This design was run with modified .lib files in place of the original ASAP7 PDK's. Gate delays, capacitances and power were changed (see the excerpt below), so these are not the results of the original ASAP7. The PDK's .lef, .gds and wire RC files are unchanged.

**src/rtl/sel_feedback_mux.sv**
```systemverilog
// sel_feedback_mux
//   N-channel, WIDTH-bit selector with a registered select state and a
//   one-entry registered output stage using a valid/ready handshake.
//   The select state can hold, load, step round-robin, or step only when
//   the accepted word has odd parity (feedback mode).
//
// Ports
//   clk        rising-edge clock
//   rst_n      asynchronous active-low reset
//   ch_data    NCH packed channels, channel i at [i*WIDTH +: WIDTH]
//   in_valid   selected channel's data is valid
//   in_ready   block accepts this cycle (combinational)
//   mode       00 HOLD, 01 LOAD, 10 ROUND_ROBIN, 11 FEEDBACK
//   sel_load   load request for sel_in (honoured in every mode)
//   sel_in     select value to load
//   sel_q      current select state
//   out_valid  out_data holds a word
//   out_ready  consumer takes out_data
//   out_data   registered selected word
//   sel_err    sticky: an out-of-range sel_in load was attempted
//   xfer_cnt   accepted-transfer count, wraps modulo 2^CNTW
module sel_feedback_mux #(
  parameter  int unsigned WIDTH = 8,
  parameter  int unsigned NCH   = 4,
  parameter  int unsigned CNTW  = 16,
  localparam int unsigned SELW  = (NCH > 1) ? $clog2(NCH) : 1
) (
  input  logic                 clk,
  input  logic                 rst_n,
  input  logic [NCH*WIDTH-1:0] ch_data,
  input  logic                 in_valid,
  output logic                 in_ready,
  input  logic [1:0]           mode,
  input  logic                 sel_load,
  input  logic [SELW-1:0]      sel_in,
  output logic [SELW-1:0]      sel_q,
  output logic                 out_valid,
  input  logic                 out_ready,
  output logic [WIDTH-1:0]     out_data,
  output logic                 sel_err,
  output logic [CNTW-1:0]      xfer_cnt
);

  typedef enum logic [1:0] {
    M_HOLD = 2'b00,
    M_LOAD = 2'b01,
    M_RR   = 2'b10,
    M_FB   = 2'b11
  } mode_e;

  mode_e             mode_s;
  logic              accept;
  logic [WIDTH-1:0]  sel_word;
  logic              sel_ok;
  logic [SELW-1:0]   sel_inc;
  logic              advance;
  logic [SELW-1:0]   sel_nxt;

  assign mode_s   = mode_e'(mode);

  // A full register frees up in the same cycle it is drained.
  assign in_ready = ~out_valid | out_ready;
  assign accept   = in_valid & in_ready;

  // Compare-based mux so select codes >= NCH (non power-of-2 NCH) read as zero
  // rather than indexing past the packed bus.
  always_comb begin
    sel_word = '0;
    for (int unsigned i = 0; i < NCH; i++) begin
      if (sel_q == SELW'(i)) begin
        sel_word = ch_data[i*WIDTH +: WIDTH];
      end
    end
  end

  assign sel_ok  = (32'(sel_in) < NCH);
  assign sel_inc = (sel_q == SELW'(NCH - 1)) ? '0 : sel_q + SELW'(1);

  always_comb begin
    advance = 1'b0;
    case (mode_s)
      M_RR:    advance = accept;
      M_FB:    advance = accept & (^sel_word);
      default: advance = 1'b0;
    endcase
  end

  // Load wins over any advance; a rejected load still suppresses the advance.
  always_comb begin
    sel_nxt = sel_q;
    if (sel_load) begin
      if (sel_ok) begin
        sel_nxt = sel_in;
      end
    end else if (advance) begin
      sel_nxt = sel_inc;
    end
  end

  always_ff @(posedge clk or negedge rst_n) begin
    if (!rst_n) begin
      sel_q     <= '0;
      out_valid <= 1'b0;
      out_data  <= '0;
      sel_err   <= 1'b0;
      xfer_cnt  <= '0;
    end else begin
      sel_q <= sel_nxt;
      if (sel_load && !sel_ok) begin
        sel_err <= 1'b1;
      end
      if (accept) begin
        out_data  <= sel_word;
        out_valid <= 1'b1;
        xfer_cnt  <= xfer_cnt + CNTW'(1);
      end else if (out_ready) begin
        out_valid <= 1'b0;
      end
    end
  end

endmodule
```
**config.mk**
```make
export PLATFORM = asap7
export DESIGN_NAME = sel_feedback_mux
export DESIGN_NICKNAME = d
export VERILOG_FILES = /design/src/rtl/sel_feedback_mux.sv
export SDC_FILE = /design/constraint.sdc
export NUM_CORES = 1
export LEC_CHECK = 0
export BUFFER_PORTS_ARGS = -buffer_cell BUFx3_ASAP7_75t_R
export CAP_MARGIN = 10
export CORE_MARGIN = 2
export CORE_UTILIZATION = 45
export CORNER = WC
export DETAILED_ROUTE_END_ITERATION = 7
export GPL_ROUTABILITY_DRIVEN = 0
export HOLD_SLACK_MARGIN = 12.0
export PLACE_DENSITY = 0.72
export SLEW_MARGIN = 15
export SYNTH_ARGS = -nofsm -noshare
export SYNTH_HDL_FRONTEND = slang
export SYNTH_SLANG_ARGS = --single-unit
export WC_NLDM_LIB_FILES = /design/modified/asap7sc7p5t_AO_RVT_SS_nldm_211120.lib /design/modified/asap7sc7p5t_INVBUF_RVT_SS_nldm_220122.lib /design/modified/asap7sc7p5t_OA_RVT_SS_nldm_211120.lib /design/modified/asap7sc7p5t_SIMPLE_RVT_SS_nldm_211120.lib /design/modified/asap7sc7p5t_SEQ_RVT_SS_nldm_220123.lib
```
**constraint.sdc**
```tcl
# times in ps, capacitances in fF
create_clock -name clk -period 1620 [get_ports clk]
set_input_delay 486 -clock clk [delete_from_list [all_inputs] [get_ports clk]]
set_output_delay 486 -clock clk [all_outputs]
set_load 2 [all_outputs]
```
**asap7_excerpts/config.mk**
```make
# Excerpt of asap7/config.mk
# A value set with ?= is a default, which the design's own settings replace.
export DONT_USE_CELLS          = *x1p*_ASAP7* *xp*_ASAP7*
export DONT_USE_CELLS          += SDF* ICG*
export PLACE_DENSITY ?= 0.60
export MIN_ROUTING_LAYER       ?= M2
export MIN_CLK_ROUTING_LAYER   ?= M4
export MAX_ROUTING_LAYER       ?= M7
```
**asap7_excerpts/tech.lef**
```lef
# Excerpt of asap7/lef/asap7_tech_1x_201209.lef
LAYER M2
  TYPE ROUTING ;
  DIRECTION HORIZONTAL ;
  WIDTH 0.018 ;
  PITCH 0.045 0.036 ;
END M2
LAYER M3
  TYPE ROUTING ;
  DIRECTION VERTICAL ;
  PITCH 0.036 ;
  WIDTH 0.018 ;
END M3
LAYER M4
  TYPE ROUTING ;
  DIRECTION HORIZONTAL ;
  PITCH 0.048 ;
  WIDTH 0.024 ;
END M4
LAYER M5
  TYPE ROUTING ;
  DIRECTION VERTICAL ;
  PITCH 0.048 ;
  WIDTH 0.024 ;
END M5
LAYER M6
  TYPE ROUTING ;
  DIRECTION HORIZONTAL ;
  PITCH 0.064 ;
  WIDTH 0.032 ;
END M6
LAYER M7
  TYPE ROUTING ;
  DIRECTION VERTICAL ;
  PITCH 0.064 ;
  WIDTH 0.032 ;
  TYPE ROUTING ;
  DIRECTION VERTICAL ;
END M7
# Excerpt of asap7/lef/asap7sc7p5t_28_R_1x_220121a.lef
SITE asap7sc7p5t
  CLASS CORE ;
  SIZE 0.054 BY 0.270 ;
END asap7sc7p5t
```
**asap7_excerpts/setRC.tcl**
```tcl
# Excerpt of asap7/setRC.tcl
# kohm/um and fF/um, for estimates until the routed wires are extracted.
set_layer_rc -layer M2 -resistance 4.62311E-02 -capacitance 1.84542E-01
set_layer_rc -layer M3 -resistance 3.63251E-02 -capacitance 1.53955E-01
set_layer_rc -layer M4 -resistance 2.03083E-02 -capacitance 1.89434E-01
set_layer_rc -layer M5 -resistance 1.93005E-02 -capacitance 1.71593E-01
set_layer_rc -layer M6 -resistance 1.18619E-02 -capacitance 1.76146E-01
set_layer_rc -layer M7 -resistance 1.25311E-02 -capacitance 1.47030E-01
set_wire_rc -signal -resistance 3.23151E-02 -capacitance 1.73323E-01
set_wire_rc -clock -resistance 5.13971E-02 -capacitance 1.44549E-01
```
**asap7_excerpts/modified/cells.lib**
```liberty
/* modified .lib: these are not the original PDK's values */
/* An excerpt, not the whole library; the values are the modified ones that the flow read. It holds,
   for a selection of cell families, the type with the most total area after synthesis of run 1.
   Some cells of the worst setup path after synthesis of run 1 are included. Some of that path's
   arcs have their delay table, with only the index points near the path's slews and loads. Where
   several tables fit an arc's edges, the slowest sets its delay; tables that set no delay on this
   path are left out. The other tables are samples, cut to their first index points. All files have
   the units and conditions of the first. Everything else is left out. */
/* /design/modified/asap7sc7p5t_AO_RVT_SS_nldm_211120.lib (modified) */
library (asap7sc7p5t_AO_RVT_SS_nldm_211120) {
  delay_model : table_lookup;
  capacitive_load_unit (1,ff);
  leakage_power_unit : "1pW";
  time_unit : "1ps";
  voltage_unit : "1V";
  nom_voltage : 0.63;
  lu_table_template (delay_template_7x7_x1) {
    variable_1 : input_net_transition;
    variable_2 : total_output_net_capacitance;
  }
  power_lut_template (power_template_7x7_x1) {
    variable_1 : input_transition_time;
    variable_2 : total_output_net_capacitance;
  }
  cell (AO211x2_ASAP7_75t_R) {
    area : 0.23328;
    leakage_power () {
      value : 3343.34;
    }
    pin (Y) {
      direction : output;
      function : "(A1 * A2) + (B) + (C)";
      max_capacitance : 92.16;
      timing () {
        related_pin : "A1";
        timing_sense : positive_unate;
        timing_type : combinational;
        cell_rise (delay_template_7x7_x1) {
          index_1 ("5, 10, 20");
          index_2 ("1.44, 2.88, 5.76");
          values ( \
            "57.3537, 66.5059, 82.1347", \
            "59.4559, 68.6029, 84.2376", \
            "64.0159, 73.1549, 88.7827" \
          );
        }
      }
      internal_power () {
        related_pin : "C";
        when : "(!A1 * !A2 * !B)";
        rise_power (power_template_7x7_x1) {
          index_1 ("5, 10, 20");
          index_2 ("1.44, 2.88, 5.76");
          values ( \
            "0.0847251, 0.0885988, 0.0926235", \
            "0.0818719, 0.0858008, 0.0897669", \
            "0.0778617, 0.0814662, 0.0850646" \
          );
        }
      }
    }
    pin (A1) {
      direction : input;
      capacitance : 0.843544;
    }
    pin (A2) {
      direction : input;
      capacitance : 0.793978;
    }
    pin (B) {
      direction : input;
      capacitance : 0.768002;
    }
    pin (C) {
      direction : input;
      capacitance : 0.807729;
    }
  }
}
/* /design/modified/asap7sc7p5t_INVBUF_RVT_SS_nldm_220122.lib (modified) */
library (asap7sc7p5t_INVBUF_RVT_SS_nldm_211120) {
  lu_table_template (delay_template_7x7_x1) {
    variable_1 : input_net_transition;
    variable_2 : total_output_net_capacitance;
  }
  cell (BUFx2_ASAP7_75t_R) {
    area : 0.0729;
    leakage_power () {
      value : 4092.4;
    }
    pin (Y) {
      direction : output;
      function : "A";
      max_capacitance : 92.16;
      timing () {
        related_pin : "A";
        timing_sense : positive_unate;
        timing_type : combinational;
        cell_rise (delay_template_7x7_x1) {
          index_1 ("5, 10, 20");
          index_2 ("1.44, 2.88");
          values ( \
            "28.0682, 34.1605", \
            "30.2498, 36.3694", \
            "34.3815, 40.446" \
          );
        }
      }
    }
    pin (A) {
      direction : input;
      capacitance : 0.41533;
    }
  }
  cell (INVx1_ASAP7_75t_R) {
    area : 0.04374;
    leakage_power () {
      value : 1272.88;
    }
    pin (Y) {
      direction : output;
      function : "!A";
      max_capacitance : 46.08;
      timing () {
        related_pin : "A";
        timing_sense : negative_unate;
        timing_type : combinational;
        cell_rise (delay_template_7x7_x1) {
          index_1 ("5, 10");
          index_2 ("0.72, 1.44");
          values ( \
            "10.4328, 15.3545", \
            "12.2908, 17.2464" \
          );
        }
      }
    }
    pin (A) {
      direction : input;
      capacitance : 0.497739;
    }
  }
}
/* /design/modified/asap7sc7p5t_OA_RVT_SS_nldm_211120.lib (modified) */
library (asap7sc7p5t_OA_RVT_SS_nldm_211120) {
  lu_table_template (delay_template_7x7_x1) {
    variable_1 : input_net_transition;
    variable_2 : total_output_net_capacitance;
  }
  cell (OA211x2_ASAP7_75t_R) {
    area : 0.11664;
    leakage_power () {
      value : 4332.31;
    }
    pin (Y) {
      direction : output;
      function : "(A1 * B * C) + (A2 * B * C)";
      max_capacitance : 92.16;
    }
    pin (A1) {
      direction : input;
      capacitance : 0.407266;
    }
    pin (A2) {
      direction : input;
      capacitance : 0.433263;
    }
    pin (B) {
      direction : input;
      capacitance : 0.328448;
    }
    pin (C) {
      direction : input;
      capacitance : 0.33764;
    }
  }
  cell (OAI21x1_ASAP7_75t_R) {
    area : 0.11664;
    pin (Y) {
      direction : output;
      function : "(!A1 * !A2) + (!B)";
      max_capacitance : 46.08;
      timing () {
        related_pin : "B";
        timing_sense : negative_unate;
        timing_type : combinational;
        when : "(!A1 * A2)";
        cell_fall (delay_template_7x7_x1) {
          index_1 ("5, 10");
          index_2 ("0.72, 1.44");
          values ( \
            "10.9587, 14.1097", \
            "12.4378, 15.6137" \
          );
        }
      }
    }
    pin (A1) {
      direction : input;
      capacitance : 0.925416;
    }
    pin (A2) {
      direction : input;
      capacitance : 0.78693;
    }
    pin (B) {
      direction : input;
      capacitance : 1.0508;
    }
  }
}
/* /design/modified/asap7sc7p5t_SIMPLE_RVT_SS_nldm_211120.lib (modified) */
library (asap7sc7p5t_SIMPLE_RVT_SS_nldm_211120) {
  lu_table_template (delay_template_7x7_x1) {
    variable_1 : input_net_transition;
    variable_2 : total_output_net_capacitance;
  }
  power_lut_template (power_template_7x7_x1) {
    variable_1 : input_transition_time;
    variable_2 : total_output_net_capacitance;
  }
  cell (AND2x2_ASAP7_75t_R) {
    area : 0.08748;
    leakage_power () {
      value : 3094.09;
    }
    pin (Y) {
      direction : output;
      function : "(A * B)";
      max_capacitance : 92.16;
      timing () {
        related_pin : "A";
        timing_sense : positive_unate;
        timing_type : combinational;
        cell_rise (delay_template_7x7_x1) {
          index_1 ("5, 10, 20");
          index_2 ("1.44, 2.88");
          values ( \
            "28.8982, 34.6926", \
            "30.3545, 36.146", \
            "33.0297, 38.8032" \
          );
        }
      }
    }
    pin (A) {
      direction : input;
      capacitance : 0.380372;
    }
    pin (B) {
      direction : input;
      capacitance : 0.41683;
    }
  }
  cell (NAND2x1_ASAP7_75t_R) {
    area : 0.08748;
    leakage_power () {
      value : 2457.96;
    }
    pin (Y) {
      direction : output;
      function : "(!A) + (!B)";
      max_capacitance : 46.08;
      timing () {
        related_pin : "A";
        timing_sense : negative_unate;
        timing_type : combinational;
        cell_rise (delay_template_7x7_x1) {
          index_1 ("5, 10, 20");
          index_2 ("0.72, 1.44, 2.88");
          values ( \
            "25.0597, 33.0058, 48.5631", \
            "27.8123, 35.8266, 51.4485", \
            "33.7349, 41.7005, 57.323" \
          );
        }
      }
    }
    pin (A) {
      direction : input;
      capacitance : 0.804662;
    }
    pin (B) {
      direction : input;
      capacitance : 0.804266;
    }
  }
  cell (NOR2x1_ASAP7_75t_R) {
    area : 0.08748;
    leakage_power () {
      value : 3462.48;
    }
    pin (Y) {
      direction : output;
      function : "(!A * !B)";
      max_capacitance : 46.08;
      timing () {
        related_pin : "B";
        timing_sense : negative_unate;
        timing_type : combinational;
        cell_rise (delay_template_7x7_x1) {
          index_1 ("20, 40, 80");
          index_2 ("0.72, 1.44");
          values ( \
            "21.4679, 27.6212", \
            "26.6412, 34.9205", \
            "33.0412, 43.9304" \
          );
        }
      }
    }
    pin (A) {
      direction : input;
      capacitance : 0.676948;
    }
    pin (B) {
      direction : input;
      capacitance : 0.688071;
    }
  }
  cell (OR3x1_ASAP7_75t_R) {
    area : 0.08748;
    leakage_power () {
      value : 1766.56;
    }
    pin (Y) {
      direction : output;
      function : "(A) + (B) + (C)";
      max_capacitance : 46.08;
    }
    pin (A) {
      direction : input;
      capacitance : 0.400901;
    }
    pin (B) {
      direction : input;
      capacitance : 0.372959;
    }
    pin (C) {
      direction : input;
      capacitance : 0.37334;
    }
  }
  cell (OR5x1_ASAP7_75t_R) {
    area : 0.11664;
    pin (Y) {
      direction : output;
      function : "(A) + (B) + (C) + (D) + (E)";
      max_capacitance : 46.08;
      timing () {
        related_pin : "E";
        timing_sense : positive_unate;
        timing_type : combinational;
        cell_fall (delay_template_7x7_x1) {
          index_1 ("20, 40, 80");
          index_2 ("0.72, 1.44, 2.88, 5.76");
          values ( \
            "124.576, 136.543, 155.431, 185.971", \
            "129.786, 141.748, 160.685, 191.188", \
            "138.534, 150.45, 169.309, 199.87" \
          );
        }
      }
    }
    pin (A) {
      direction : input;
      capacitance : 0.352632;
    }
    pin (B) {
      direction : input;
      capacitance : 0.317359;
    }
    pin (C) {
      direction : input;
      capacitance : 0.316232;
    }
    pin (D) {
      direction : input;
      capacitance : 0.317166;
    }
    pin (E) {
      direction : input;
      capacitance : 0.344319;
    }
  }
  cell (TIEHIx1_ASAP7_75t_R) {
    area : 0.04374;
    leakage_power () {
      value : 1.42194;
    }
    pin (H) {
      direction : output;
      function : "1";
    }
  }
  cell (XNOR2x2_ASAP7_75t_R) {
    area : 0.16038;
    leakage_power () {
      value : 6395.92;
    }
    pin (Y) {
      direction : output;
      function : "(A * B) + (!A * !B)";
      max_capacitance : 92.16;
      timing () {
        related_pin : "B";
        timing_sense : positive_unate;
        timing_type : combinational;
        when : "A";
        cell_rise (delay_template_7x7_x1) {
          index_1 ("10, 20, 40");
          index_2 ("1.44, 2.88");
          values ( \
            "56.655, 66.649", \
            "62.1151, 72.0856", \
            "73.6935, 83.6034" \
          );
        }
      }
      internal_power () {
        related_pin : "B";
        when : "!A";
        rise_power (power_template_7x7_x1) {
          index_1 ("5, 10, 20");
          index_2 ("1.44, 2.88");
          values ( \
            "0.296043, 0.300266", \
            "0.293334, 0.297469", \
            "0.290662, 0.294821" \
          );
        }
      }
    }
    pin (A) {
      direction : input;
      capacitance : 0.902191;
    }
    pin (B) {
      direction : input;
      capacitance : 0.858791;
    }
  }
}
/* /design/modified/asap7sc7p5t_SEQ_RVT_SS_nldm_220123.lib (modified) */
library (asap7sc7p5t_SEQ_RVT_SS_nldm_220123) {
  lu_table_template (delay_template_7x7) {
    variable_1 : input_net_transition;
    variable_2 : total_output_net_capacitance;
  }
  power_lut_template (passive_power_template_7x1) {
    variable_1 : input_transition_time;
  }
  cell (DFFASRHQNx1_ASAP7_75t_R) {
    area : 0.37908;
    leakage_power () {
      value : 10331.3;
    }
    pin (QN) {
      direction : output;
      function : "IQN";
      max_capacitance : 46.08;
      timing () {
        related_pin : "CLK";
        timing_sense : non_unate;
        timing_type : rising_edge;
        cell_rise (delay_template_7x7) {
          index_1 ("5, 10");
          index_2 ("0.72, 1.44");
          values ( \
            "120.658, 133.667", \
            "123.605, 136.638" \
          );
        }
      }
    }
    pin (CLK) {
      direction : input;
      capacitance : 0.460021;
      internal_power () {
        when : "(!D * !RESETN * !SETN * !QN)";
        rise_power (passive_power_template_7x1) {
          index_1 ("5, 10");
          values ( \
            "0.169814, 0.168557" \
          );
        }
      }
    }
    pin (D) {
      direction : input;
      capacitance : 0.55948;
    }
    pin (RESETN) {
      direction : input;
      capacitance : 0.746267;
    }
    pin (SETN) {
      direction : input;
      capacitance : 1.08799;
    }
    ff (IQN,IQNN) {
      clear : "!SETN";
      clocked_on : "CLK";
      next_state : "!D";
      preset : "!RESETN";
    }
  }
}
```
# results with the modified .lib
# Use of the excerpt's cells after synthesis of run 1
# synth_cell_usage
cell_type,count,total_area_um2
DFFASRHQNx1,27,10.235
AO211x2,14,3.266
XNOR2x2,13,2.085
INVx1,36,1.575
AND2x2,16,1.400
OA211x2,10,1.166
BUFx2,11,0.802
NAND2x1,8,0.700
OR3x1,7,0.612
OAI21x1,5,0.583
NOR2x1,3,0.262
OR5x1,2,0.233
TIEHIx1,1,0.044
types not in the excerpt (10),44,5.190
all cells,197,28.154

# Worst setup path after synthesis of run 1, arc by arc
# OpenSTA, ideal clock, no wires.
# synth_launch
path_type,input to register
port_arrival_ps,486.0
# synth_arcs
cell_type,arc,edge_in_out,input_transition_ps,fanout,load_fF,cell_delay_ps,out_arrival_ps
OAI21x1,B -> Y,rise -> fall,0.0,2,0.76,9.7,495.7
OR5x1,E -> Y,fall -> fall,22.6,5,2.59,152.4,648.0
OR5x1,D -> Y,fall -> fall,78.4,2,1.13,144.3,792.3
OR2x2,B -> Y,fall -> fall,53.3,3,1.93,84.7,877.0
OR3x1,C -> Y,fall -> fall,35.5,3,1.83,96.5,973.5
NOR2x1,B -> Y,fall -> rise,53.1,1,0.86,30.5,1004.0
XNOR2x2,B -> Y,rise -> rise,39.5,1,0.56,67.4,1071.4
# synth_path_end
t_arrival_ps,1071.4
required_time_ps,1560.0
setup_slack_ps,488.6

# results with the modified .lib
==> results of run 1 <==
[layout make-up]
| cell class | instances | share of cell area (%) |
|---|---|---|
| multi-input combinational | 121 | 42.2 |
| sequential | 27 | 28.0 |
| timing repair buffer | 70 | 16.7 |
| tap | 56 | 4.46 |
| inverter | 36 | 4.34 |
| tie | 28 | 3.35 |
| clock buffer | 4 | 0.916 |
[registers in the layout, indices dropped and copies added (netlist names)]
signal     cells
xfer_cnt      16
out_data       8
out_valid      1
sel_q          2
[power by group through the flow]
stage          sequential (W)   clock [W]  combinational (W)
2_1_floorplan       0.0000215           0          0.0000381
3_3_place_gp        0.0000217           0          0.0000487
3_5_place_dp        0.0000218           0          0.0000490
4_1_cts             0.0000215  0.00000600          0.0000491
5_1_grt             0.0000219  0.00000639          0.0000515
6_report            0.0000214  0.00000584          0.0000483
[worst max path at each step]
stage | startpoint | endpoint | slack (ps) | depth (start not counted)
floorplan | in_valid | xfer_cnt[15] | 489 | 7
global placement | in_valid | xfer_cnt[15] | 405 | 8
detailed placement | in_valid | xfer_cnt[15] | 393 | 8
CTS | in_valid | xfer_cnt[15] | 500 | 8
global route | in_valid | xfer_cnt[15] | 482 | 8
finish | in_valid | xfer_cnt[15] | 499 | 8
[critical path, cell delays in order]
cell                 delay (ps)
BUFx3_ASAP7_75t_R            25
OAI21x1_ASAP7_75t_R          42
OR5x1_ASAP7_75t_R           170
OR5x1_ASAP7_75t_R           150
OR2x2_ASAP7_75t_R            88
OR3x1_ASAP7_75t_R           101
NOR2x1_ASAP7_75t_R           33
XNOR2x2_ASAP7_75t_R          69
[layout by cell type (no fill, tap or decap), drive strengths merged]
cell,count
XNOR2,13
NAND2,8
OR3,7
OR5,2
AOI211,9
OR4,3
AO221,4
AO211,14
INV,36
AO21,7
OA211,10
OAI21,5
BUF,74
TIELO,1
OR2,4
TIEHI,27
DFFASRHQN,27
AND2,16
OAI22,1
NOR2,3
AND3,3
AOI21,6
OA21,6
[per-layer routing]
layer,vias to the layer above,global-route usage (%)
M1,817,-
M2,1000,9.52
M3,108,8.83
M4,26,3.48
M5,0,1.36
M6,0,0
M7,-,0
[metrics by stage]
stage,utilization (%),std cells
final,61.8,342
after global routing,61.8,342
after CTS,61.8,342
after detailed placement,61.3,338
after global placement,61.3,338
after floorplan,-,223
[kinds of logic after synthesis]
| family | after synthesis | share of synthesized area (%) |
|---|---|---|
| XOR/XNOR | 13 | 7.41 |
| buffers and inverters | 47 | 8.44 |
| flip-flops | 27 | 36.4 |
| AND/OR/NAND/NOR | 46 | 14.7 |
| other | 2 | 0.311 |
| AO/OA/AOI/OAI | 62 | 32.8 |
==> load_flow_metrics.sql, run 1 <==
INSERT INTO impl_metrics (metric_group, metric, value, unit) VALUES
('synth', 'synth-seq-area-share', '36.4', '%'),
('die', 'die-height', '11.9', 'um'),
('placed_design', 'placement.cell_area', '36.3', 'um2'),
('outcome', 'status', 'complete, no violations', ''),
('synth', 'syn_area', '28.2', 'um2'),
('setup_path', 'startpoint_type', 'primary input', ''),
('setup_path', 'worstRegToRegCells', '7', ''),
('global_route', 'grt_pass1_wl', '876', 'um'),
('sta', 'final_critical_path_setup_slack', '499', 'ps'),
('cts', 'clock_tree.buffer_depth', '2', ''),
('setup_path', 'arrival', '1166', 'ps'),
('synth', 'synth_largest_area_cell', 'DFFASRHQNx1_ASAP7_75t_R', ''),
('global_route', 'grt_start_max_net_pins', '28', ''),
('drt', 'detail_route.wirelength.m2', '221', 'um'),
('die', 'num_rows', '28', ''),
('synth', 'post_synth_most_frequent_cells', '36 x INVx1_ASAP7_75t_R, 27 x DFFASRHQNx1_ASAP7_75t_R, 16 x AND2x2_ASAP7_75t_R, 14 x AO211x2_ASAP7_75t_R, 13 x XNOR2x2_ASAP7_75t_R', ''),
('cts', 'h-tree-depth', '1', ''),
('setup_path', 'critical_path_peak_fanout', '11', ''),
('min_path', 'hold_path.class', 'flip-flop to flip-flop', ''),
('sta', 'worst_pin_slew', '161', 'ps'),
('power_and_ir_drop', 'power_switching_share', '47.2', '%'),
('layout', 'flow.area_growth_from_synthesis', '30.0', '%'),
('setup_path', 'crit_type', 'primary input to flip-flop', ''),
('synth', 'synth_top_area_share', '36.4', '%'),
('cts', 'cts_post_setup_buffers_inserted', '0', ''),
('cts', 'clk-insertion-delay-late', '86', 'ps'),
('setup_path', 'critPathRequiredTime', '1665', 'ps'),
('sta', 'fin_crit', '1121', 'ps'),
('power_and_ir_drop', 'clock_power_share', '7.7', '%'),
('sta', 'maxSlewHeadroom', '49.7', '%'),
('setup_path', 'worst_r2r_endpoint', 'xfer_cnt[15]', ''),
('layout', 'drive_above_1_share', '48.3', '%'),
('die', 'die_area', '142', 'um2'),
('sta', 'final.period_utilization', '69.2', '%'),
('setup_path', 'reg2reg_setup_slack', '725', 'ps'),
('synth', 'post_synth_main_area_contributors', 'DFFASRHQNx1_ASAP7_75t_R 36%, AO211x2_ASAP7_75t_R 12%, XNOR2x2_ASAP7_75t_R 7.4%', ''),
('drt', 'detail_route.drc_violations', '0', ''),
('layout', 'multi_input_comb_area', '15.5', 'um2'),
('layout', 'finish.instance_area', '36.6', 'um2'),
('setup_path', 'crit_path_end_kind', 'flip-flop', ''),
('synth', 'yosysWarningCount', '1', ''),
('layout', 'diodes', '0', ''),
('min_path', 'min-delay-start', 'out_data[7]', ''),
('cts', 'root_buffer', 'BUFx2_ASAP7_75t_R', ''),
('min_path', 'endpoint_of_the_worst_hold_path', 'out_data[7]', ''),
('min_path', 'hold_critical_path_depth', '1', ''),
('synth', 'async_flop_share', '100', '%'),
('global_route', 'gr-usage-all-layers', '4.72', '%'),
('power_and_ir_drop', 'ir_drop', '0.454', 'mV'),
('cts', 'ctsHoldBuffers', '0', ''),
('power_and_ir_drop', 'total_switching_power', '0.0000357', 'W'),
('placed_design', 'dpl.hpwl', '494', 'um'),
('die', 'io-pin-count', '70', ''),
('drt', 'number_of_iterations_in_the_first_detailed_routing_pass', '2', ''),
('power_and_ir_drop', 'internal_power_of_the_cells', '0.0000392', 'W'),
('synth', 'syn-mean-instance-area', '0.143', 'um2'),
('setup_path', 'reg2reg_from', 'out_valid', ''),
('power_and_ir_drop', 'power.share.sequential', '28.3', '%'),
('drt', 'dr_vias_cell', '5.70', ''),
('cts', 'cts_tree', 'built', ''),
('placed_design', 'dp_slack', '393', 'ps'),
('flow_run', 'drv_cap', '0', ''),
('cts', 'cts_made_buffers', '3', ''),
('drt', 'drt-total-wl', '562', 'um'),
('sta', 'setup_violations', '0', ''),
('drt', 'postRouteAntennaNets', '0', ''),
('power_and_ir_drop', 'combPwrFrac', '63.9', '%'),
('synth', 'synth.distinct_cells', '23', ''),
('sta', 'report.final.hold_viol_count', '0', ''),
('sta', 'clock_skew', '10.9', 'ps'),
('drt', 'm4WireLength', '81', 'um');
Power figures use the tool's default switching activity.
==> run 2: changes to the inputs <==
- clock period: 1620 -> 1165 ps (I/O delays scaled with it)
# results with the modified .lib
==> run 2 against run 1 <==
Effect of this change:
- sequential share of layout area fell by 0.067 points
- first-iteration DRC count rose by 16%
- flip-flop and latch count did not move
- non-clock buffer count rose by 1
- final cell count rose by 0.29%
- utilization rose by 0.15 points
==> load_flow_metrics.sql, run 2 (same netlist as run 1, synthesis figures left out) <==
INSERT INTO impl_metrics (metric_group, metric, value, unit) VALUES
('outcome', 'status', 'complete, no violations', ''),
('layout', 'finish.instance_area', '36.7', 'um2'),
('cts', 'clk-insertion-delay-late', '86', 'ps'),
('drt', 'detail_route.wirelength.m2', '225', 'um'),
('cts', 'root_buffer', 'BUFx2_ASAP7_75t_R', ''),
('global_route', 'grt.overflow.total', '0', ''),
('placed_design', 'placement.cell_area', '36.3', 'um2'),
('layout', 'largest_reg_flops', '16', ''),
('global_route', 'gr-usage-all-layers', '5.13', '%'),
('power_and_ir_drop', 'power.share.sequential', '28.3', '%'),
('sta', 'final.period_utilization', '80.8', '%'),
('sta', 'rsz0062_at_grt', 'false', ''),
('drt', 'm3_wirelength', '257', 'um'),
('sta', 'clock_skew', '8.54', 'ps'),
('global_route', 'grt_pass1_vias', '1920', ''),
('power_and_ir_drop', 'power-per-cell-area', '2870', 'mW/mm2'),
('global_route', 'grt_pass1_wl', '954', 'um'),
('flow_run', 'drv_cap', '0', ''),
('cts', 'cts_made_buffers', '3', ''),
('setup_path', 'startpoint_type', 'primary input', ''),
('die', 'io-pin-count', '70', ''),
('power_and_ir_drop', 'power_switching_share', '47.5', '%'),
('layout', 'flow.area_growth_from_synthesis', '30.3', '%'),
('cts', 'clock_sink_count', '27', ''),
('drt', 'wl_per_cell', '1.72', 'um'),
('setup_path', 'critical_path_peak_fanout', '5', ''),
('cts', 'ctsHoldBuffers', '0', ''),
('cts', 'h-tree-depth', '1', ''),
('cts', 'cts.reportedPaths.clkPinSlew', '78', 'ps'),
('die', 'floorplan.initialDensity', '47.6', '%'),
('power_and_ir_drop', 'internal_power_of_the_cells', '0.0000546', 'W'),
('sta', 'achievable-frequency', '1060', 'MHz'),
('setup_path', 'crit_type', 'primary input to flip-flop', ''),
('drt', 'detail_route.drc_violations', '0', ''),
('cts', 'cts_post_setup_buffers_inserted', '0', ''),
('die', 'core_region', '59.2', 'um2'),
('setup_path', 'crit_path_end_kind', 'flip-flop', ''),
('layout', 'largest_registers', 'xfer_cnt x16, out_data x8, sel_q x2', ''),
('placed_design', 'port_buffers', '68', ''),
('layout', 'top_register', 'xfer_cnt', ''),
('drt', 'm4WireLength', '82', 'um'),
('sta', 'finalMaxSlewViolations', '0', ''),
('setup_path', 'arrival', '989', 'ps'),
('placed_design', 'dpl.hpwl', '506', 'um'),
('cts', 'clock_tree.buffer_depth', '2', ''),
('drt', 'drt-total-wl', '589', 'um'),
('power_and_ir_drop', 'combPwrFrac', '63.9', '%'),
('layout', 'final_common_cell', 'BUFx3_ASAP7_75t_R', ''),
('die', 'die-width', '11.9', 'um'),
('sta', 'maxSlewHeadroom', '47.9', '%'),
('layout', 'final_cell_mix', '71 x BUFx3_ASAP7_75t_R, 35 x INVx1_ASAP7_75t_R, 27 x DFFASRHQNx1_ASAP7_75t_R, 27 x TIEHIx1_ASAP7_75t_R, 16 x AND2x2_ASAP7_75t_R', ''),
('drt', 'postRouteAntennaNets', '0', ''),
('layout', 'diodes', '0', ''),
('drt', 'number_of_iterations_in_the_first_detailed_routing_pass', '3', ''),
('cts', 'cts_tree', 'built', ''),
('power_and_ir_drop', 'clock_power_share', '7.8', '%'),
('global_route', 'grt_start_max_net_pins', '28', ''),
('power_and_ir_drop', 'power_leakage', '688', 'nW'),
('layout', 'num-nets-final', '329', ''),
('min_path', 'hold_path.class', 'flip-flop to flip-flop', ''),
('drt', 'dr_vias_cell', '5.84', ''),
('die', 'die_area', '142', 'um2'),
('die', 'die-height', '11.9', 'um'),
('layout', 'drive_above_1_share', '48.4', '%'),
('sta', 'setup_violations', '0', ''),
('die', 'num_rows', '28', ''),
('power_and_ir_drop', 'ir_drop', '0.802', 'mV'),
('setup_path', 'critPathRequiredTime', '1213', 'ps'),
('sta', 'worst_pin_slew', '167', 'ps'),
('cts', 'post_cts_resized', '0', ''),
('layout', 'layout.filler_cells', '335', ''),
('power_and_ir_drop', 'total_switching_power', '0.0000501', 'W'),
('sta', 'fin_crit', '941', 'ps'),
('drt', 'first_iter_violations', '65', ''),
('drt', 'vias', '2002', ''),
('sta', 'fin_setup_tns', '0', 'ps'),
('sta', 'report.final.hold_viol_count', '0', '');
## run 2: cell count changes in the layout (fill, tap and decap cells not counted)
cell	change
BUFx3_ASAP7_75t_R	+1
## run 2: metrics by stage
step	power, W	instances	worst slack, ps	util, %	hold WS, ps
floorplan	0.0000827	223	170	-	117
global placement	0.0000976	339	120	61.4	121
detailed placement	0.0000986	339	112	61.4	123
CTS	0.000107	343	222	62.0	118
global route	0.000112	343	214	62.0	121
finish	0.000105	343	224	62.0	115
## run 2: final cells by class
class                      instances  area [um2]  area share, %
clock buffer                       4       0.335          0.914
tap                               56        1.63           4.45
sequential                        27        10.2           27.9
inverter                          36        1.59           4.33
multi-input combinational        121        15.5           42.1
timing repair buffer              71        6.21           16.9
tie                               28        1.22           3.34
## run 2: power by group through the flow
stage           Clock [W]  Sequential, W  Combinational [W]
3_5_place_dp            0      0.0000303          0.0000683
2_1_floorplan           0      0.0000299          0.0000528
4_1_cts        0.00000846      0.0000299          0.0000683
6_report       0.00000819      0.0000298          0.0000673
3_3_place_gp            0      0.0000302          0.0000674
5_1_grt        0.00000915      0.0000306          0.0000719
## run 2: final timing paths
| kind | startpoint | to | slack (ps) | cells after the start |
|---|---|---|---|---|
| worst max-delay path | in_valid | xfer_cnt[15] | 224 | 8 |
| worst min-delay path | out_data[3] | out_data[3] | 115 | 1 |
| worst max register to register | out_valid | xfer_cnt[15] | 324 | 7 |
| worst min register to register | out_data[3] | out_data[3] | 115 | 1 |
| max in group asynchronous | rst_n | xfer_cnt[1] | 878 | 1 |
| min in group asynchronous | rst_n | xfer_cnt[14] | 230 | 1 |
## run 2: metal layers
layer	global-route usage (%)	part of all wire, %	vias to the layer above
M1	-	-	819
M2	10.9	38	1044
M3	9.31	44	112
M4	3.65	14	27
M5	1.39	4.1	0
M6	0	0	0
M7	0	0	-
## run 2: critical path, stage by stage
cell                 delay [ps]
BUFx3_ASAP7_75t_R            25
OAI21x1_ASAP7_75t_R          17
OR5x1_ASAP7_75t_R           160
OR5x1_ASAP7_75t_R           149
OR2x2_ASAP7_75t_R            87
OR3x1_ASAP7_75t_R            99
NOR2x1_ASAP7_75t_R           32
XNOR2x2_ASAP7_75t_R          70
==> run 3: changes to the inputs <==
- ABC_AREA: default -> 1
- PLACE_DENSITY: 0.72 -> 0.75
- clock period: 1165 -> 840 ps (I/O delays scaled with it)
# results with the modified .lib
==> run 3 against run 2 <==
Effect of this change:
- total power grew 3.8%
- routed wire length grew 1.5%
- die area increased by 3.2%
- register-to-register slack worse by 150 ps
- non-clock buffer count did not move
- clock power up 37%
- largest cell class unchanged
- largest power group unchanged
==> load_flow_metrics.sql, run 3 <==
INSERT INTO impl_metrics (metric_group, metric, value, unit) VALUES
('global_route', 'm3_usage', '8.28', '%'),
('drt', 'dr_vias_cell', '5.50', ''),
('placed_design', 'dpl.hpwl', '518', 'um'),
('sta', 'maxSlewHeadroom', '52.3', '%'),
('sta', 'report.final.hold_viol_count', '0', ''),
('setup_path', 'crit_path_frequent_cell', 'BUFx3_ASAP7_75t_R', ''),
('sta', 'achievable-frequency', '1460', 'MHz'),
('drt', 'detail_route.drc_violations', '0', ''),
('setup_path', 'critical_path_peak_fanout', '22', ''),
('global_route', 'grt_start_max_net_pins', '28', ''),
('die', 'die-height', '12.1', 'um'),
('synth', 'async_flop_share', '100', '%'),
('cts', 'clock_sink_count', '27', ''),
('die', 'core_region', '63.0', 'um2'),
('min_path', 'hold_path.class', 'primary input to asynchronous set/reset pin', ''),
('power_and_ir_drop', 'power.share.sequential', '28.6', '%'),
('power_and_ir_drop', 'combPwrFrac', '61.2', '%'),
('cts', 'post_cts_resized', '0', ''),
('setup_path', 'critPathMaxStageDelay', '167', 'ps'),
('drt', 'first_iter_violations', '65', ''),
('sta', 'hold_slack', '128', 'ps'),
('cts', 'h-tree-depth', '1', ''),
('synth', 'yosysWarningCount', '1', ''),
('sta', 'finalMaxSlewViolations', '0', ''),
('synth', 'post_synth_most_frequent_cells', '45 x INVx1_ASAP7_75t_R, 35 x NOR2x1_ASAP7_75t_R, 33 x AND3x1_ASAP7_75t_R, 29 x AND2x2_ASAP7_75t_R, 27 x DFFASRHQNx1_ASAP7_75t_R', ''),
('power_and_ir_drop', 'internal_power_of_the_cells', '0.0000581', 'W'),
('setup_path', 'crit_path_end_kind', 'primary output', ''),
('setup_path', 'timing.critical_path.cells', 'BUFx3, INVx2, BUFx3', ''),
('die', 'io-pin-count', '70', ''),
('setup_path', 'startpoint_type', 'flip-flop', ''),
('sta', 'setup_violations', '0', ''),
('cts', 'cts_post_setup_buffers_inserted', '0', ''),
('layout', 'layout.filler_cells', '365', ''),
('synth', 'synth-main-ff-cell', 'DFFASRHQNx1_ASAP7_75t_R', ''),
('placed_design', 'placed_cells', '397', ''),
('global_route', 'globalRoutem4Util', '3.27', '%'),
('global_route', 'grt_pass1_vias', '2018', ''),
('synth', 'post_synth_main_area_contributors', 'DFFASRHQNx1_ASAP7_75t_R 35%, NOR2x1_ASAP7_75t_R 10%, AND3x1_ASAP7_75t_R 9.8%', ''),
('sta', 'clock_skew', '8.79', 'ps'),
('cts', 'cts.reportedPaths.clkPinSlew', '85', 'ps'),
('cts', 'clk-insertion-delay-late', '88', 'ps'),
('outcome', 'status', 'complete, no violations', ''),
('power_and_ir_drop', 'clock_power_share', '10.2', '%'),
('layout', 'top_register', 'xfer_cnt', ''),
('synth', 'syn-mean-instance-area', '0.118', 'um2'),
('setup_path', 'crit_type', 'flip-flop to primary output', ''),
('cts', 'ctsHoldBuffers', '0', ''),
('layout', 'final-instance-count-excl-fill', '401', ''),
('layout', 'largest_reg_flops', '16', ''),
('drt', 'postRouteAntennaNets', '0', ''),
('synth', 'synth_cells', '250', ''),
('sta', 'fin_crit', '684', 'ps'),
('global_route', 'gr-usage-m2', '11.4', '%'),
('power_and_ir_drop', 'design_power_total', '0.000109', 'W'),
('synth', 'ys_ff_latch', '27', ''),
('drt', 'wl_per_cell', '1.49', 'um'),
('die', 'num_rows', '29', ''),
('drt', 'vias', '2204', ''),
('layout', 'flow.area_growth_from_synthesis', '28.9', '%'),
('placed_design', 'port_buffers', '68', ''),
('cts', 'cts_tree', 'built', ''),
('layout', 'drive_above_1_share', '37.6', '%'),
('global_route', 'layer_with_the_highest_usage', 'M2', ''),
('die', 'die_area', '146', 'um2'),
('sta', 'fin_setup_tns', '0', 'ps'),
('global_route', 'gr-usage-all-layers', '5.00', '%'),
('die', 'die-width', '12.1', 'um'),
('global_route', 'grt.overflow.total', '0', ''),
('drt', 'drt-total-wl', '598', 'um'),
('layout', 'num-nets-final', '385', ''),
('synth', 'synth_top_area_share', '34.7', '%'),
('sta', 'final.period_utilization', '81.4', '%'),
('cts', 'clock_tree.buffer_depth', '2', ''),
('sta', 'rsz0062_at_grt', 'false', ''),
('synth', 'synth.distinct_cells', '28', ''),
('setup_path', 'critPathRequiredTime', '588', 'ps'),
('cts', 'root_buffer', 'BUFx2_ASAP7_75t_R', ''),
('power_and_ir_drop', 'ir_drop', '0.720', 'mV'),
('power_and_ir_drop', 'total_switching_power', '0.0000504', 'W'),
('power_and_ir_drop', 'power-per-cell-area', '2870', 'mW/mm2'),
('sta', 'worst_pin_slew', '153', 'ps'),
('die', 'floorplan.initialDensity', '46.9', '%'),
('power_and_ir_drop', 'power_switching_share', '46.1', '%'),
('cts', 'cts_made_buffers', '3', ''),
('power_and_ir_drop', 'power_leakage', '818', 'nW'),
('synth', 'synth-seq-area-share', '34.7', '%'),
('drt', 'number_of_iterations_in_the_first_detailed_routing_pass', '2', ''),
('layout', 'final_common_cell', 'BUFx3_ASAP7_75t_R', ''),
('setup_path', 'arrival', '432', 'ps'),
('layout', 'final_cell_mix', '71 x BUFx3_ASAP7_75t_R, 45 x INVx1_ASAP7_75t_R, 35 x NOR2x1_ASAP7_75t_R', ''),
('flow_run', 'drv_cap', '0', ''),
('layout', 'largest_registers', 'xfer_cnt x16, out_data x8, sel_q x2', ''),
('setup_path', 'slowest_stage', 'DFFASRHQNx1_ASAP7_75t_R', ''),
('synth', 'syn_area', '29.5', 'um2'),
('synth', 'yosys.cell_count.top_type', 'INVx1_ASAP7_75t_R', ''),
('global_route', 'grt_pass1_wl', '998', 'um'),
('synth', 'synth_largest_area_cell', 'DFFASRHQNx1_ASAP7_75t_R', ''),
('layout', 'diodes', '0', '');
[run 3: cell types whose count changed after synthesis, sizes merged, moves of 13 or more]
| cell | previous run | this run |
|---|---|---|
| AND2 | 16 | 30 |
| AND3 | 3 | 34 |
| AO211 | 14 | 0 |
| INV | 36 | 54 |
| NOR2 | 3 | 37 |
| XNOR2 | 13 | 0 |
[run 3: per-stage QoR]
| stage | setup WS, ps | utilization, % | instance area [um2] |
|---|---|---|---|
| after CTS | 156 | 60.4 | 38.1 |
| after global routing | 135 | 60.4 | 38.1 |
| final | 156 | 60.4 | 38.1 |
| after global placement | 127 | 59.9 | 37.8 |
| after detailed placement | 122 | 59.9 | 37.8 |
| after floorplan | 177 | - | 30.7 |
[run 3: layer usage]
metal / share of wire (%) / wire (um) / up-vias
M2: 41 / 245 / 1129
M3: 40 / 241 / 120
M5: 4.5 / 27 / 0
M7: 0 / 0 / -
M6: 0 / 0 / 0
M1: - / - / 928
M4: 14 / 84 / 27
[run 3: final timing paths]
kind | from | depth (start not counted) | to | slack [ps]
max reg2reg | sel_q[1] | 15 | sel_q[0] | 173
min | rst_n | 1 | xfer_cnt[12] | 128
min in group clk | xfer_cnt[9] | 1 | xfer_cnt[9] | 135
min reg2reg | xfer_cnt[9] | 1 | xfer_cnt[9] | 135
max | sel_q[1] | 3 | sel_q[1] | 156
max in group asynchronous | rst_n | 1 | xfer_cnt[1] | 653
[run 3: cells by family (layout without fill, tap and decap cells)]
kind of cell | after synthesis | count (layout) | synth area share [%]
DFF | 27 | 27 | 34.7
buffers and inverters | 62 | 129 | 11.3
xor gates and xnor gates | 7 | 7 | 3.85
AOI/OAI and AO/OA | 37 | 37 | 13.5
other | 2 | 28 | 0.296
and+or+nand+nor | 115 | 115 | 36.4
[run 3: power by group through the flow]
| stage | Combinational [W] | Clock (W) | Sequential [W] |
|---|---|---|---|
| floorplan | 0.0000528 | 0 | 0.0000321 |
| global placement | 0.0000674 | 0 | 0.0000318 |
| detailed placement | 0.0000681 | 0 | 0.0000320 |
| CTS | 0.0000682 | 0.0000115 | 0.0000313 |
| global route | 0.0000723 | 0.0000122 | 0.0000316 |
| finish | 0.0000669 | 0.0000112 | 0.0000312 |
[run 3: area by class of cell]
class / instances / area, um2 / share of cell area (%)
well taps: 58 / 1.69 / 4.44
tie cells: 28 / 1.22 / 3.22
repair buffers: 71 / 6.21 / 16.3
clock inverters: 1 / 0.0729 / 0.192
multi-input cells: 159 / 15.9 / 41.7
clock buffers: 3 / 0.219 / 0.575
flip-flops and latches: 27 / 10.2 / 26.9
inverters: 54 / 2.52 / 6.63
[run 3: critical path: cells and delay by family, from the launching register on]
kind                   cells  cell delay (ps)
flip-flops                 1              167
buffers and inverters      3              172
